[src/rtl/cpu_step_ctrl_pkg.sv]
// Shared definitions for the MIPS clock-enable sequencer.
// Optional breakpoint support is enabled by defining CPU_STEP_CTRL_BREAKPOINT_EN.
package cpu_step_ctrl_pkg;

    // Mode encodings, also shown on the character display.
    typedef enum logic [1:0] {
        HALT = 2'd0,
        RUN  = 2'd1,
        STEP = 2'd2
    } state_e;

    // 10 ms of button stability at 100 MHz.
    localparam int DB_CYCLES_DEFAULT = 1000000;

    // Width of the core program counter compared against the breakpoint.
    localparam int PC_W = 32;

endpackage

[src/rtl/cpu_step_ctrl_if.sv]
// Board-side control and status bundle of the clock-enable sequencer.
// Breakpoint signals exist only when CPU_STEP_CTRL_BREAKPOINT_EN is defined.
interface cpu_step_ctrl_if #(
    parameter int DIV_W = 24,
    parameter int CNT_W = 32
);
    import cpu_step_ctrl_pkg::*;

    logic             run_sw;
    logic             step_btn;
    logic [DIV_W-1:0] div_val;
    logic             cpu_ce;
    logic             cpu_phase;
    logic [CNT_W-1:0] cycle_cnt;
    logic [1:0]       state;
`ifdef CPU_STEP_CTRL_BREAKPOINT_EN
    logic [PC_W-1:0]  cpu_pc;
    logic [PC_W-1:0]  bp_addr;
    logic             bp_valid;
    logic             bp_hit;

    modport master (
        output run_sw, step_btn, div_val, cpu_pc, bp_addr, bp_valid,
        input  cpu_ce, cpu_phase, cycle_cnt, state, bp_hit
    );

    modport slave (
        input  run_sw, step_btn, div_val, cpu_pc, bp_addr, bp_valid,
        output cpu_ce, cpu_phase, cycle_cnt, state, bp_hit
    );
`else
    modport master (
        output run_sw, step_btn, div_val,
        input  cpu_ce, cpu_phase, cycle_cnt, state
    );

    modport slave (
        input  run_sw, step_btn, div_val,
        output cpu_ce, cpu_phase, cycle_cnt, state
    );
`endif

endinterface

[src/rtl/btn_debounce.sv]
// Synchronizes an asynchronous board button, debounces it and emits a
// one-clock pulse on each accepted press. Reusable for any board button.
module btn_debounce
    import cpu_step_ctrl_pkg::*;
#(
    parameter int DB_CYCLES = DB_CYCLES_DEFAULT
) (
    input  logic clk,
    input  logic rst_n,
    input  logic btn_in,
    output logic level,
    output logic rise
);

    localparam int            CW       = $clog2(DB_CYCLES + 1);
    localparam logic [CW-1:0] CNT_LAST = CW'(DB_CYCLES - 1);

    logic          sync1_q, sync1_d;
    logic          sync2_q, sync2_d;
    logic [CW-1:0] cnt_q, cnt_d;
    logic          level_q, level_d;
    logic          level_dly_q, level_dly_d;
    logic          rise_q, rise_d;

    // Next-state: two-flop sync, stability counter that restarts on any
    // bounce, and a registered rising-edge detector on the accepted level.
    always_comb begin
        sync1_d     = btn_in;
        sync2_d     = sync1_q;
        cnt_d       = '0;
        level_d     = level_q;
        if (sync2_q != level_q) begin
            if (cnt_q == CNT_LAST) begin
                level_d = sync2_q;
            end else begin
                cnt_d = cnt_q + CW'(1);
            end
        end
        level_dly_d = level_q;
        rise_d      = level_q & ~level_dly_q;
    end

    // State registers, all cleared by reset so no press is seen at start-up.
    always_ff @(posedge clk or negedge rst_n) begin
        if (!rst_n) begin
            sync1_q     <= 1'b0;
            sync2_q     <= 1'b0;
            cnt_q       <= '0;
            level_q     <= 1'b0;
            level_dly_q <= 1'b0;
            rise_q      <= 1'b0;
        end else begin
            sync1_q     <= sync1_d;
            sync2_q     <= sync2_d;
            cnt_q       <= cnt_d;
            level_q     <= level_d;
            level_dly_q <= level_dly_d;
            rise_q      <= rise_d;
        end
    end

    assign level = level_q;
    assign rise  = rise_q;

endmodule

[src/rtl/cpu_step_ctrl.sv]
// Clock-enable sequencer for the MIPS core: halted, free-run at a
// programmable period, or single-step from a debounced button.
// Define CPU_STEP_CTRL_BREAKPOINT_EN to add a PC breakpoint that halts RUN.
module cpu_step_ctrl
    import cpu_step_ctrl_pkg::*;
#(
    parameter int DIV_W     = 24,
    parameter int CNT_W     = 32,
    parameter int DB_CYCLES = DB_CYCLES_DEFAULT
) (
    input  logic           clk,
    input  logic           rst_n,
    cpu_step_ctrl_if.slave bus
);

    logic             run_meta_q, run_meta_d;
    logic             run_s_q, run_s_d;
    logic             step_level;
    logic             step_req;

    state_e           state_q, state_d;
    logic [DIV_W-1:0] div_q, div_d;
    logic             ce_q, ce_d;
    logic             phase_q, phase_d;
    logic [CNT_W-1:0] cnt_q, cnt_d;
`ifdef CPU_STEP_CTRL_BREAKPOINT_EN
    logic             bp_hit_q, bp_hit_d;
    logic             bp_match;
`endif

    btn_debounce #(
        .DB_CYCLES (DB_CYCLES)
    ) u_step_db (
        .clk    (clk),
        .rst_n  (rst_n),
        .btn_in (bus.step_btn),
        .level  (step_level),
        .rise   (step_req)
    );

`ifdef CPU_STEP_CTRL_BREAKPOINT_EN
    assign bp_match = bus.bp_valid && (bus.cpu_pc == bus.bp_addr);
`endif

    // Next-state: mode transitions, run-rate divider and the enable pulse.
    // Phase and pulse count follow the pulse on the same edge it is issued.
    always_comb begin
        run_meta_d = bus.run_sw;
        run_s_d    = run_meta_q;
        state_d    = state_q;
        div_d      = div_q;
        ce_d       = 1'b0;
`ifdef CPU_STEP_CTRL_BREAKPOINT_EN
        bp_hit_d   = bp_hit_q;
`endif
        case (state_q)
            HALT: begin
                if (run_s_q) begin
                    state_d = RUN;
                    div_d   = '0;
`ifdef CPU_STEP_CTRL_BREAKPOINT_EN
                    bp_hit_d = 1'b0;
`endif
                end else if (step_req) begin
                    state_d = STEP;
`ifdef CPU_STEP_CTRL_BREAKPOINT_EN
                    bp_hit_d = 1'b0;
`endif
                end
            end
            STEP: begin
                ce_d    = 1'b1;
                state_d = HALT;
            end
            RUN: begin
                if (!run_s_q) begin
                    state_d = HALT;
                    div_d   = '0;
                end else if (div_q >= bus.div_val) begin
                    div_d = '0;
`ifdef CPU_STEP_CTRL_BREAKPOINT_EN
                    if (bp_match) begin
                        state_d  = HALT;
                        bp_hit_d = 1'b1;
                    end else begin
                        ce_d = 1'b1;
                    end
`else
                    ce_d = 1'b1;
`endif
                end else begin
                    div_d = div_q + DIV_W'(1);
                end
            end
            default: begin
                state_d = HALT;
                div_d   = '0;
            end
        endcase
        phase_d = phase_q ^ ce_d;
        cnt_d   = cnt_q + CNT_W'(ce_d);
    end

    // All controller state; reset aborts any run or step in progress.
    always_ff @(posedge clk or negedge rst_n) begin
        if (!rst_n) begin
            run_meta_q <= 1'b0;
            run_s_q    <= 1'b0;
            state_q    <= HALT;
            div_q      <= '0;
            ce_q       <= 1'b0;
            phase_q    <= 1'b0;
            cnt_q      <= '0;
`ifdef CPU_STEP_CTRL_BREAKPOINT_EN
            bp_hit_q   <= 1'b0;
`endif
        end else begin
            run_meta_q <= run_meta_d;
            run_s_q    <= run_s_d;
            state_q    <= state_d;
            div_q      <= div_d;
            ce_q       <= ce_d;
            phase_q    <= phase_d;
            cnt_q      <= cnt_d;
`ifdef CPU_STEP_CTRL_BREAKPOINT_EN
            bp_hit_q   <= bp_hit_d;
`endif
        end
    end

    assign bus.cpu_ce    = ce_q;
    assign bus.cpu_phase = phase_q;
    assign bus.cycle_cnt = cnt_q;
    assign bus.state     = state_q;
`ifdef CPU_STEP_CTRL_BREAKPOINT_EN
    assign bus.bp_hit    = bp_hit_q;
`endif

endmodule

[src/flat_wrapper.sv]
// flat-port wrapper written by rule: the top's interface ports become plain ports
module cpu_step_ctrl_flat import cpu_step_ctrl_pkg::*;
#(
    parameter int DIV_W     = 24,
    parameter int CNT_W     = 32,
    parameter int DB_CYCLES = DB_CYCLES_DEFAULT
)
  (clk, rst_n, bus_run_sw, bus_step_btn, bus_div_val, bus_cpu_ce, bus_cpu_phase, bus_cycle_cnt, bus_state);
  cpu_step_ctrl_if #(.DIV_W(DIV_W), .CNT_W(CNT_W)) bus_i ();
  input  logic clk;
  input  logic rst_n;
  input wire logic [$bits(bus_i.run_sw)-1:0] bus_run_sw;
  input wire logic [$bits(bus_i.step_btn)-1:0] bus_step_btn;
  input wire logic [$bits(bus_i.div_val)-1:0] bus_div_val;
  output wire logic [$bits(bus_i.cpu_ce)-1:0] bus_cpu_ce;
  output wire logic [$bits(bus_i.cpu_phase)-1:0] bus_cpu_phase;
  output wire logic [$bits(bus_i.cycle_cnt)-1:0] bus_cycle_cnt;
  output wire logic [$bits(bus_i.state)-1:0] bus_state;
  assign bus_i.run_sw = bus_run_sw;
  assign bus_i.step_btn = bus_step_btn;
  assign bus_i.div_val = bus_div_val;
  assign bus_cpu_ce = bus_i.cpu_ce;
  assign bus_cpu_phase = bus_i.cpu_phase;
  assign bus_cycle_cnt = bus_i.cycle_cnt;
  assign bus_state = bus_i.state;
  cpu_step_ctrl #(.DIV_W(DIV_W), .CNT_W(CNT_W), .DB_CYCLES(DB_CYCLES)) u_core (.clk(clk), .rst_n(rst_n), .bus(bus_i));
endmodule
[config.mk]
export PLATFORM = ihp-sg13g2
export DESIGN_NAME = cpu_step_ctrl_flat
export DESIGN_NICKNAME = d
export VERILOG_FILES = /design/src/rtl/cpu_step_ctrl_pkg.sv /design/src/rtl/cpu_step_ctrl_if.sv /design/src/rtl/btn_debounce.sv /design/src/rtl/cpu_step_ctrl.sv /design/src/flat_wrapper.sv
export SDC_FILE = /design/constraint.sdc
export NUM_CORES = 1
export LEC_CHECK = 0
export BUFFER_PORTS_ARGS = -buffer_cell sg13g2_buf_2
export CAP_MARGIN = 20
export CORE_MARGIN = 20
export CORE_UTILIZATION = 36
export DETAILED_ROUTE_END_ITERATION = 6
export REMOVE_ABC_BUFFERS = 1
export SYNTH_ARGS = -nofsm -noshare
export SYNTH_HDL_FRONTEND = slang
export SYNTH_SLANG_ARGS = --single-unit
[constraint.sdc]
create_clock -name clk -period 2.25 [get_ports clk]
set_clock_uncertainty 0.05 [all_clocks]
set_input_delay 0.1125 -clock clk [delete_from_list [all_inputs] [get_ports clk]]
set_output_delay 0.1125 -clock clk [all_outputs]
set_load 0.01 [all_outputs]
# == After elaboration in Yosys (flattened, before gate mapping) ==
# Cells that the tools add are included.
# totals
output_inout_bits,36
regBits,87
# classes
n_bitwise,4
addsub,3
order_cmp,1
reduce_logical,4
n_eq_ne,7
n_mux,13
# op_table
cell,count
$mux 24,3
$pmux 24 s3,1
$mux 20,2
$add 32x1->32,1
$add 24x1->24 const B,1
$ge 24x24->1,1
$add 20x1->20 const B,1
$eq 20x20->1 const B,1
$mux 2,3
$reduce_and 2->1,3
$pmux 2 s2,1
$ne 3x2->1 const B,1
$eq 2x1->1 const B,1
$eq 2x2->1 const B,1
$logic_not 2->1,1
$mux 1,2
$ne 2x1->1 const B,1
$ne 2x2->1 const B,1
$not 1->1,2
$pmux 1 s2,1
$and 1x1->1,1
$ne 1x1->1,1
$xor 1x1->1,1

# == Depth between registers and ports, before layout ==
# Gate-level depths: netlist of the first run.
# depth
depth_word,5
mapped_depth,11
depth_no_buf,7

# == Modules after synthesis ==
# From an unflattened synthesis of the first run, not the netlist that was laid out.
# unflattened
hier_cells,468
hier_area_um2,8186.5
# modules_own_cells
module,n_inst,area_per_inst_um2,cells_per_inst,seq_area_each_um2
cpu_step_ctrl,1,6043.7,353,3037.3
btn_debounce,1,2142.8,115,1224.7

# == Worst setup path before layout of the first run ==
# Ideal clock, no wire load.
# synth_timing
path_type,register to register
start,reg u_core.u_step_db.cnt_q[0]
end,reg u_core.u_step_db.cnt_q[18]
slack_ns,0.724
arrival_time_ns,1.356
stages_incl_launch_ff,11
synth_period_minus_slack_ns,1.526
path_cell_list,dfrbpq_1 > nand4_1 > buf_4 > nor4_2 > and3_1 > buf_2 > and3_1 > buf_4 > nand4_1 > xor2_1 > nor2_2
# synth_between
elab_chain_len,3
# synth_rtl
element,line_no,source
from (decl),btn_debounce.sv:20,"logic [CW-1:0] cnt_q, cnt_d;"
from (signal assigned),btn_debounce.sv:55,cnt_q <= cnt_d;
$add 20x1->20 or $eq 20x20->1 (tied branches),"btn_debounce.sv:36, btn_debounce.sv:33",
$mux 20 (*),btn_debounce.sv:33,if (cnt_q == CNT_LAST) begin
$mux 20 (*),btn_debounce.sv:32,if (sync2_q != level_q) begin
named net u_core.u_step_db.cnt_d[18],btn_debounce.sv:20,
# The timed path passes the listed nets; every way through them passes the cells marked *.
# A chain may end at the register's enable or synchronous reset.

# == Worst setup path after layout of the first run ==
# layout_timing
start,"reg u_core.cnt_q[3], in the netlist u_core.bus.cycle_cnt[3]"
end,"reg u_core.cnt_q[23], in the netlist u_core.bus.cycle_cnt[23]"
# layout_between
elab_chain_len,1
# layout_rtl
element,line_no,source
from (decl),cpu_step_ctrl.sv:25,"logic [CNT_W-1:0] cnt_q, cnt_d;"
from (signal assigned),cpu_step_ctrl.sv:124,cnt_q <= cnt_d;
$add 32x1->32,cpu_step_ctrl.sv:101,cnt_d = cnt_q + CNT_W'(ce_d);
named net u_core.cnt_d[23],cpu_step_ctrl.sv:25,
# The timed path passes the listed nets, and every way through them passes these cells.

==> impl_metrics.ini, run 1 <==
[outcome]
outcome = finished, violations left
violations_in_the_final_reports = fanout limit

[placed_design]
portBuffers = 63
detailed_place.area_sq_um = 9630
post-dp-hpwl_um = 13100
number_of_cells_in_the_design_after_placement = 634
gp_routability_congestion = 0.507

[floorplanning]
placementRows = 41
tap-cell-count = 0
dieArea_sq_um = 40000
initial_core_util = 0.373
die_w_um = 200
fp.dieH_um = 200
core_region_area_sq_um = 24700
io_pins = 64

[detailed_routing]
drt-pass1-iter-count = 4
wirelength_um = 16500
wl_per_cell_um = 25.0
route.detailed.vias_per_inst = 6.33
post_drt_antenna_nets = 0
drcViolationCount = 0
via_count = 4198
drtIter0Drc = 278

[timing]
clock.fmax_mhz = 510
setup_repair_after_global_routing_missed_its_margin = false
finalHoldViolCount = 0
post-route-min-period_ps = 1960
drv_fanout = 1
setup_viol = 0
drv_slew = 0
remaining_max_slew_budget_at_the_tightest_pin = 0.808
worst_slew_pin_slew_ps = 482
post-route-period-util = 0.871
setup_total_negative_slack_ps = 0
whs_ps = 143

[synth]
synth_area_per_cell_sq_um = 16.1
syn-instance-count = 572
synth.lib_cells_used.distinct = 34
synth_top_cell_by_area = dfrbpq_1
synth-seq-area-share = 0.463
yosys_reg_bits = 87
yosysWarningCount = 1
synth_top_area_frac = 0.463
yosys_most_used_dff = dfrbpq_1
synth.cell_area_sq_um = 9200
synth_area_leaders = dfrbpq_1 (46%), xor2_1 (7.9%), a21oi_1 (4.3%)

[power_and_ir_drop]
power_density_over_cell_area_nw_per_um2 = 382
power.static_leakage_nw = 942
vdd_drop_max_mv = 3.74
p_total_mw = 4.00

[worst_setup_path]
setup.worst_path.start_class = flop
critical_path_class = reg2reg
cp_common_cell = nand3_1
cp_data_arrival_time_ps = 2080
cp.depth = 8
cp.required_ps = 2370
crit_family = simple AND/OR/NAND/NOR gates
critPathCaptureType = flop
cpPeakStageDelay_ps = 350
r2r_setup_slack_ps = 290
critPathMaxFanout = 8
crit_path_top_delay_cell = nand3_1
cp.buffers_inverters = 1
r2r_cells = 8
worstPathCellList = nand4_1, nor3_2, nand3_1, nor3_1, nand3_1, buf_1, a21oi_1, xor2_1

[global_route]
grt_pass1_vias = 4308
grt_max_degree = 17
globalRouteOverflowTotal = 0
grt_util_all_layers = 0.0566
grt_pass1_wl_um = 26500
antenna_found_initial = 0

[clock_network]
cts.clk_slew.worst_paths_ps = 30
cts_sinks = 87
cts_repair_resize_count = 0
postCtsSetupBuffers = 0
numCtsBuffers = 17
cts_max_path_buffers = 2
max_h_tree_level = 4
tritoncts = done
clock_latency_ps = 300
clock_tree.root_cell = buf_8
cts_hold_buffers = 3

[layout]
area_growth_syn_to_layout_pct = 13.8
final_layout_net_count = 684
fillers = 1502
finish.cell_count_without_fillers = 663
postLayoutCellArea_sq_um = 10500
final_layout_size_suffix_gt1_frac = 0.137
n_antenna_cell = 0

[hold_path]
holdCritPathClass = reg2reg
hold_depth = 0

[flow_run]
drv_cap = 0
==> per-layer routing <==
metal / wire length (um) / GRT usage / vias up
Metal5: 6 / 0 / -
Metal3: 7030 / 0.0870 / 77
Metal2: 9190 / 0.146 / 1929
Metal4: 328 / 0.000112 / 2
Metal1: - / - / 2190
==> cell type report <==
type / count / area, sq um / area share
clock buffers: 17 / 749 / 0.0716
clock inverters: 9 / 49.0 / 0.00468
inverters: 28 / 152 / 0.0146
multi-input cells: 416 / 4340 / 0.415
flip-flops and latches: 87 / 4260 / 0.407
repair buffers: 106 / 918 / 0.0877
==> placed cells by master, fill, tap and decap left out, types with 12 or more instances in the layout <==
cell type,count
nand4_1,19
buf_2,63
nor2b_1,16
a21oi_1,44
and2_1,25
nand3_1,30
xor2_1,50
nor2_1,38
nand2_1,42
buf_16,16
nand2b_1,15
o21ai_1,35
xnor2_1,27
buf_1,39
dfrbpq_1,87
a22oi_1,12
inv_1,37
==> path summary, 6_finish.rpt <==
kind	startpoint	end
setup / recovery	u_core.bus.cycle_cnt[3]	u_core.bus.cycle_cnt[23]
hold reg to reg	u_core.run_meta_q	u_core.run_s_q
setup reg to reg	u_core.bus.cycle_cnt[3]	u_core.bus.cycle_cnt[23]
hold / removal	u_core.run_meta_q	u_core.run_s_q
min in group asynchronous	rst_n	u_core.bus.cycle_cnt[31]
max in group asynchronous	rst_n	u_core.div_q[20]
==> synthesized netlist by cell type (4+ instances only) <==
cell type,count
nand2b_1,15
nor3_1,11
a221oi_1,11
nor4_1,8
xor2_1,50
o21ai_1,35
buf_2,14
nand3_1,30
nand4_1,19
and4_1,6
buf_4,8
xnor2_1,27
inv_1,28
nor2_1,38
nand2_1,42
buf_8,4
nor2b_1,16
a22oi_1,12
and3_1,7
buf_1,15
a21oi_1,44
dfrbpq_1,87
and2_1,25
==> where the power goes <==
group / switching (mW) / internal (mW)
Clock: 0.483 / 1.08
Combinational: 0.128 / 0.0989
Sequential: 0.0476 / 2.17
Total: 0.659 / 3.34
==> registers in the layout, indices dropped and copies added (netlist names) <==
name	cells
u_core.bus.cpu_ce	1
u_core.bus.cpu_phase	1
u_core.bus.cycle_cnt	32
u_core.bus.state	2
u_core.div_q	24
u_core.run_meta_q	1
u_core.run_s_q	1
u_core.u_step_db.cnt_q	20
u_core.u_step_db.level	1
u_core.u_step_db.level_dly_q	1
u_core.u_step_db.rise	1
u_core.u_step_db.sync1_q	1
u_core.u_step_db.sync2_q	1
==> metrics by stage <==
stage	worst slack [ps]	util
5_1_grt	57.7	0.424
3_5_place_dp	292	0.390
3_3_place_gp	301	0.390
2_1_floorplan	335	-
6_report	291	0.424
4_1_cts	269	0.424
==> logic make-up (layout without fill, tap and decap cells) <==
kind of cell | Yosys count | count (layout) | share of synthesized area
and+or+nand+nor | 232 | 232 | 0.233
AOI/OAI and AO/OA | 106 | 106 | 0.115
DFF | 87 | 87 | 0.463
xor gates and xnor gates | 77 | 77 | 0.121
buffers and inverters | 69 | 160 | 0.0651
muxes | 1 | 1 | 0.00197
No activity file was read; power rests on OpenSTA's default activity.
==> run 2: changes to the inputs <==
Settings changed: BUFFER_PORTS_ARGS -buffer_cell sg13g2_buf_2 to -buffer_cell sg13g2_buf_4, CORE_UTILIZATION 36 to 63, PLACE_DENSITY set to 0.87.
==> run 2 against run 1 <==
  * The flow still finishes with violations (fanout limit)
  * Worst hold slack better by 0.71 ps
  * Flip-flop and latch count stayed put
  * Sequential share of layout area is 0.070 points higher
  * Critical path type unchanged
  * Critical endpoint is now u_core.bus.cycle_cnt[28]
  * Largest cell class unchanged
==> impl_metrics.ini, run 2 (synthesis gave the netlist of run 1 again) <==
[outcome]
outcome = finished, violations left
violations_in_the_final_reports = fanout limit

[clock_network]
clock_tree.root_cell = buf_4
clock_latency_ps = 340
numCtsBuffers = 17
cts.clk_slew.worst_paths_ps = 40
cts_max_path_buffers = 2
cts_repair_resize_count = 0
max_h_tree_level = 4
cts_hold_buffers = 3
cts_sinks = 87
tritoncts = done
postCtsSetupBuffers = 0

[floorplanning]
io_pins = 64
placementRows = 31
core_region_area_sq_um = 14100
initial_core_util = 0.652
fp.dieH_um = 161
tap-cell-count = 0
die_w_um = 161
dieArea_sq_um = 25900

[global_route]
antenna_found_initial = 0
globalRouteOverflowTotal = 0
grt_pass1_wl_um = 26200
grt_max_degree = 17
grt_util_all_layers = 0.0857
grt_pass1_vias = 4080

[power_and_ir_drop]
combinationalPowerShare = 0.072
seq_power_share = 0.649
power_report.internal_total_mw = 2.83
power.switching_fraction = 0.170
p_total_mw = 3.41
power_frac_clock = 0.279
p_switching_mw = 0.579
power_density_over_cell_area_nw_per_um2 = 326
power.static_leakage_nw = 297
vdd_drop_max_mv = 4.61

[layout]
final_layout_size_suffix_gt1_frac = 0.139
fillers = 613
n_antenna_cell = 0
area_growth_syn_to_layout_pct = 13.6
final_layout_net_count = 684
largest_register_ffs = 32
final_common_cell = dfrbpq_1
seqCellArea_sq_um = 4260
multi_input_comb_area_sq_um = 4340
post-route-util = 0.741
layout.cells.most_common_list = dfrbpq_1 (87), buf_4 (64), xor2_1 (50)

[placed_design]
portBuffers = 63
gp_routability_congestion = 0.495
post-dp-hpwl_um = 12500
setup_slack_after_placement_ps = 310

[hold_path]
holdCritPathClass = reg2reg
hold_depth = 0

[detailed_routing]
drcViolationCount = 0
wl_per_cell_um = 24.2
wirelength_um = 16100
routed_metal3_length_um = 6220
drtIter0Drc = 268
drt-pass1-iter-count = 4
route.detailed.vias_per_inst = 6.42
route.layer.metal2.wl_um = 9230
via_count = 4256
post_drt_antenna_nets = 0
metal4_wirelength_from_detailed_routing_um = 605

[worst_setup_path]
critical_path_class = reg2reg
critPathCaptureType = flop
setup.worst_path.start_class = flop
cp.required_ps = 2400
cp_data_arrival_time_ps = 2110
critPathMaxFanout = 8
r2r_cells = 8

[timing]
remaining_max_slew_budget_at_the_tightest_pin = 0.845
post-route-period-util = 0.869
drv_fanout = 1
drv_slew = 0
finalHoldViolCount = 0
clock.fmax_mhz = 511
setup_repair_after_global_routing_missed_its_margin = false
post-route-min-period_ps = 1960
whs_ps = 144
setup_viol = 0
final_critical_path_setup_slack_ps = 294
worst_slew_pin_slew_ps = 389
setup_total_negative_slack_ps = 0

[flow_run]
drv_cap = 0
[run 2: cell count changes in the layout (fill, tap and decap cells not counted)]
cell and delta:
buf_16 -16, buf_4 +63, buf_2 -61, buf_1 -1, buf_8 +15
[run 2: critical path, cell delays in order (launching register included)]
cell      delay, ps
dfrbpq_1        250
nand4_1         210
nor3_2          190
nand3_1         150
nor3_1          110
nand3_1         350
buf_1           240
a21oi_1         130
xor2_1          150
[run 2: final timing paths]
| path | to | from | slack (ps) |
|---|---|---|---|
| worst min-delay path | u_core.u_step_db.sync2_q | u_core.u_step_db.sync1_q | 140 |
| min in group asynchronous | u_core.bus.cycle_cnt[24] | rst_n | 310 |
| worst max register to register | u_core.bus.cycle_cnt[28] | u_core.bus.cycle_cnt[0] | 290 |
| worst max-delay path | u_core.bus.cycle_cnt[28] | u_core.bus.cycle_cnt[0] | 290 |
| worst min register to register | u_core.u_step_db.sync2_q | u_core.u_step_db.sync1_q | 140 |
| max in group asynchronous | u_core.bus.cycle_cnt[8] | rst_n | 1150 |
[run 2: per-stage QoR]
stage / area [sq um] / instances
2_1_floorplan: 8760 / 531
3_3_place_gp: 9960 / 634
3_5_place_dp: 9960 / 634
4_1_cts: 10500 / 663
5_1_grt: 10500 / 663
6_report: 10500 / 663
[run 2: metal layers]
layer / global-route usage / vias up / part of all wire
Metal1: - / 2190 / -
Metal2: 0.244 / 1946 / 0.58
Metal3: 0.114 / 120 / 0.39
Metal4: 0.00158 / 0 / 0.038
Metal5: 0 / - / 0
[run 2: power groups by stage]
| stage | clock, mW | combinational, mW | sequential [mW] |
|---|---|---|---|
| 2_1_floorplan | 0 | 0.120 | 2.23 |
| 3_3_place_gp | 0 | 0.233 | 2.23 |
| 3_5_place_dp | 0 | 0.241 | 2.23 |
| 4_1_cts | 0.966 | 0.246 | 2.21 |
| 5_1_grt | 1.03 | 0.270 | 2.22 |
| 6_report | 0.952 | 0.245 | 2.21 |
[run 2: cell type report]
class,instances,share of cell area
Multi-Input combinational cell,416,0.415
Clock buffer,17,0.0375
Inverter,28,0.0146
Clock inverter,9,0.00469
Timing Repair Buffer,106,0.120
Sequential cell,87,0.408
==> run 3: changes to the inputs <==
Settings changed: CAP_MARGIN 20 to not set, CELL_PAD_IN_SITES_DETAIL_PLACEMENT set to 1, CELL_PAD_IN_SITES_GLOBAL_PLACEMENT set to 1, CORE_UTILIZATION 63 to 51, PLACE_DENSITY 0.87 to not set, PLACE_DENSITY_LB_ADDON set to 0.1.
==> run 3 against run 2 <==
  * Worst setup slack better by 48 ps
  * First-iteration DRC count down 30%
  * Clock power up 1%
  * Sequential power about the same
  * Critical path type unchanged
  * The flow still finishes with violations (fanout limit)
  * Wire length up 9.5%
  * Die area up 17%
  * Final cell count up 0.30%
  * Sequential share of layout area about the same
  * Combinational power up 3%
==> impl_metrics.ini, run 3 (synthesis gave the netlist of run 1 again) <==
[timing]
drv_fanout = 1
setup_viol = 0
setup_repair_after_global_routing_missed_its_margin = false
worst_slew_pin_slew_ps = 338
setup_total_negative_slack_ps = 0
post-route-period-util = 0.848
clock.fmax_mhz = 524
finalHoldViolCount = 0
remaining_max_slew_budget_at_the_tightest_pin = 0.865
post-route-min-period_ps = 1910
drv_slew = 0

[floorplanning]
fp.dieH_um = 174
io_pins = 64
initial_core_util = 0.535
tap-cell-count = 0
dieArea_sq_um = 30400
die_w_um = 174
core_region_area_sq_um = 17200
placementRows = 34

[layout]
layout.cells.most_common_list = dfrbpq_1 (87), buf_4 (64), xor2_1 (50)
largest_register_ffs = 32
final_layout_net_count = 686
fillers = 1134
n_antenna_cell = 0
final_layout_size_suffix_gt1_frac = 0.137
final_common_cell = dfrbpq_1
finish.cell_count_without_fillers = 665
area_growth_syn_to_layout_pct = 13.7

[power_and_ir_drop]
power_frac_clock = 0.281
vdd_drop_max_mv = 3.29
power.static_leakage_nw = 412
p_total_mw = 3.43
combinationalPowerShare = 0.074
seq_power_share = 0.645
power_report.internal_total_mw = 2.83
p_switching_mw = 0.597
power.switching_fraction = 0.174
power_density_over_cell_area_nw_per_um2 = 327

[placed_design]
portBuffers = 63
gp_routability_congestion = 0.498
post-dp-hpwl_um = 13600
number_of_cells_in_the_design_after_placement = 636

[hold_path]
holdCritPathClass = reg2reg

[global_route]
globalRouteOverflowTotal = 0
grt_util_all_layers = 0.0805
grt_pass1_wl_um = 29000
antenna_found_initial = 0
grt_max_degree = 17
grt_pass1_vias = 4439

[worst_setup_path]
setup.worst_path.start_class = flop
cp_data_arrival_time_ps = 2070
cp.buffers_inverters = 1
critPathMaxFanout = 8
worstPathCellList = nand4_1, nor3_2, nand3_1, nor3_1, nand3_1, buf_1, a21oi_1, xor2_1
crit_path_top_delay_cell = nand3_1
critPathCaptureType = flop
critical_path_class = reg2reg
cp_common_cell = nand3_1
crit_family = simple AND/OR/NAND/NOR gates
cp.required_ps = 2410
cpPeakStageDelay_ps = 310

[detailed_routing]
wl_per_cell_um = 26.5
post_drt_antenna_nets = 0
route.detailed.vias_per_inst = 6.26
via_count = 4166
drtIter0Drc = 187
drt-pass1-iter-count = 4
drcViolationCount = 0
wirelength_um = 17600

[outcome]
violations_in_the_final_reports = fanout limit
outcome = finished, violations left

[clock_network]
postCtsSetupBuffers = 0
cts.clk_slew.worst_paths_ps = 40
clock_tree.root_cell = buf_4
cts_max_path_buffers = 2
clock_latency_ps = 340
max_h_tree_level = 4
tritoncts = done
numCtsBuffers = 17
cts_sinks = 87

[flow_run]
drv_cap = 0
## run 3: changes by cell type in the layout (fill, tap and decap cells not counted)
cell / before / now
buf_1: 38 / 41
buf_2: 2 / 1
## run 3: repair_timing
action | in CTS | in global routing
resized for setup | 0 | 0
hold endpoints to repair | 4 | 0
hold buffers | 3 | 0
## run 3: area by class of cell
cell class,instances,area (sq um),share of cell area
multi-input combinational,416,4340,0.415
sequential,87,4260,0.407
timing repair buffer,108,1270,0.121
clock buffer,17,392,0.0374
inverter,28,152,0.0146
clock inverter,9,49.0,0.00468
## run 3: per-stage QoR
| step | util | hold WS [ps] | instance area [sq um] | setup WS, ps |
|---|---|---|---|---|
| floorplan | - | 94.7 | 8760 | 335 |
| global placement | 0.580 | 137 | 9980 | 430 |
| global route | 0.608 | 148 | 10500 | 149 |
| detailed placement | 0.580 | 137 | 9980 | 402 |
| finish | 0.608 | 145 | 10500 | 342 |
| CTS | 0.608 | 147 | 10500 | 356 |
## run 3: path summary, 6_finish.rpt
| kind | slack [ps] | start | endpoint | cells after the start |
|---|---|---|---|---|
| worst max-delay path | 340 | u_core.bus.cycle_cnt[0] | u_core.bus.cycle_cnt[25] | 8 |
| worst min-delay path | 150 | u_core.u_step_db.sync1_q | u_core.u_step_db.sync2_q | 0 |
| worst max register to register | 340 | u_core.bus.cycle_cnt[0] | u_core.bus.cycle_cnt[25] | 8 |
| worst min register to register | 150 | u_core.u_step_db.sync1_q | u_core.u_step_db.sync2_q | 0 |
| max in group asynchronous | 1180 | rst_n | u_core.div_q[9] | 5 |
| min in group asynchronous | 290 | rst_n | u_core.bus.cycle_cnt[19] | 2 |
## run 3: power groups by stage
stage / sequential [mW] / clock [mW] / combinational (mW)
4_1_cts: 2.21 / 0.987 / 0.254
5_1_grt: 2.22 / 1.05 / 0.275
2_1_floorplan: 2.23 / 0 / 0.120
6_report: 2.21 / 0.963 / 0.253
3_5_place_dp: 2.24 / 0 / 0.248
3_3_place_gp: 2.23 / 0 / 0.242
## run 3: layer usage
layer,track usage,share of wire,up-vias,wire length [um]
Metal4,0,0.013,0,234
Metal2,0.216,0.58,1915,10200
Metal1,-,-,2198,-
Metal3,0.118,0.41,53,7130
Metal5,0,0,-,0
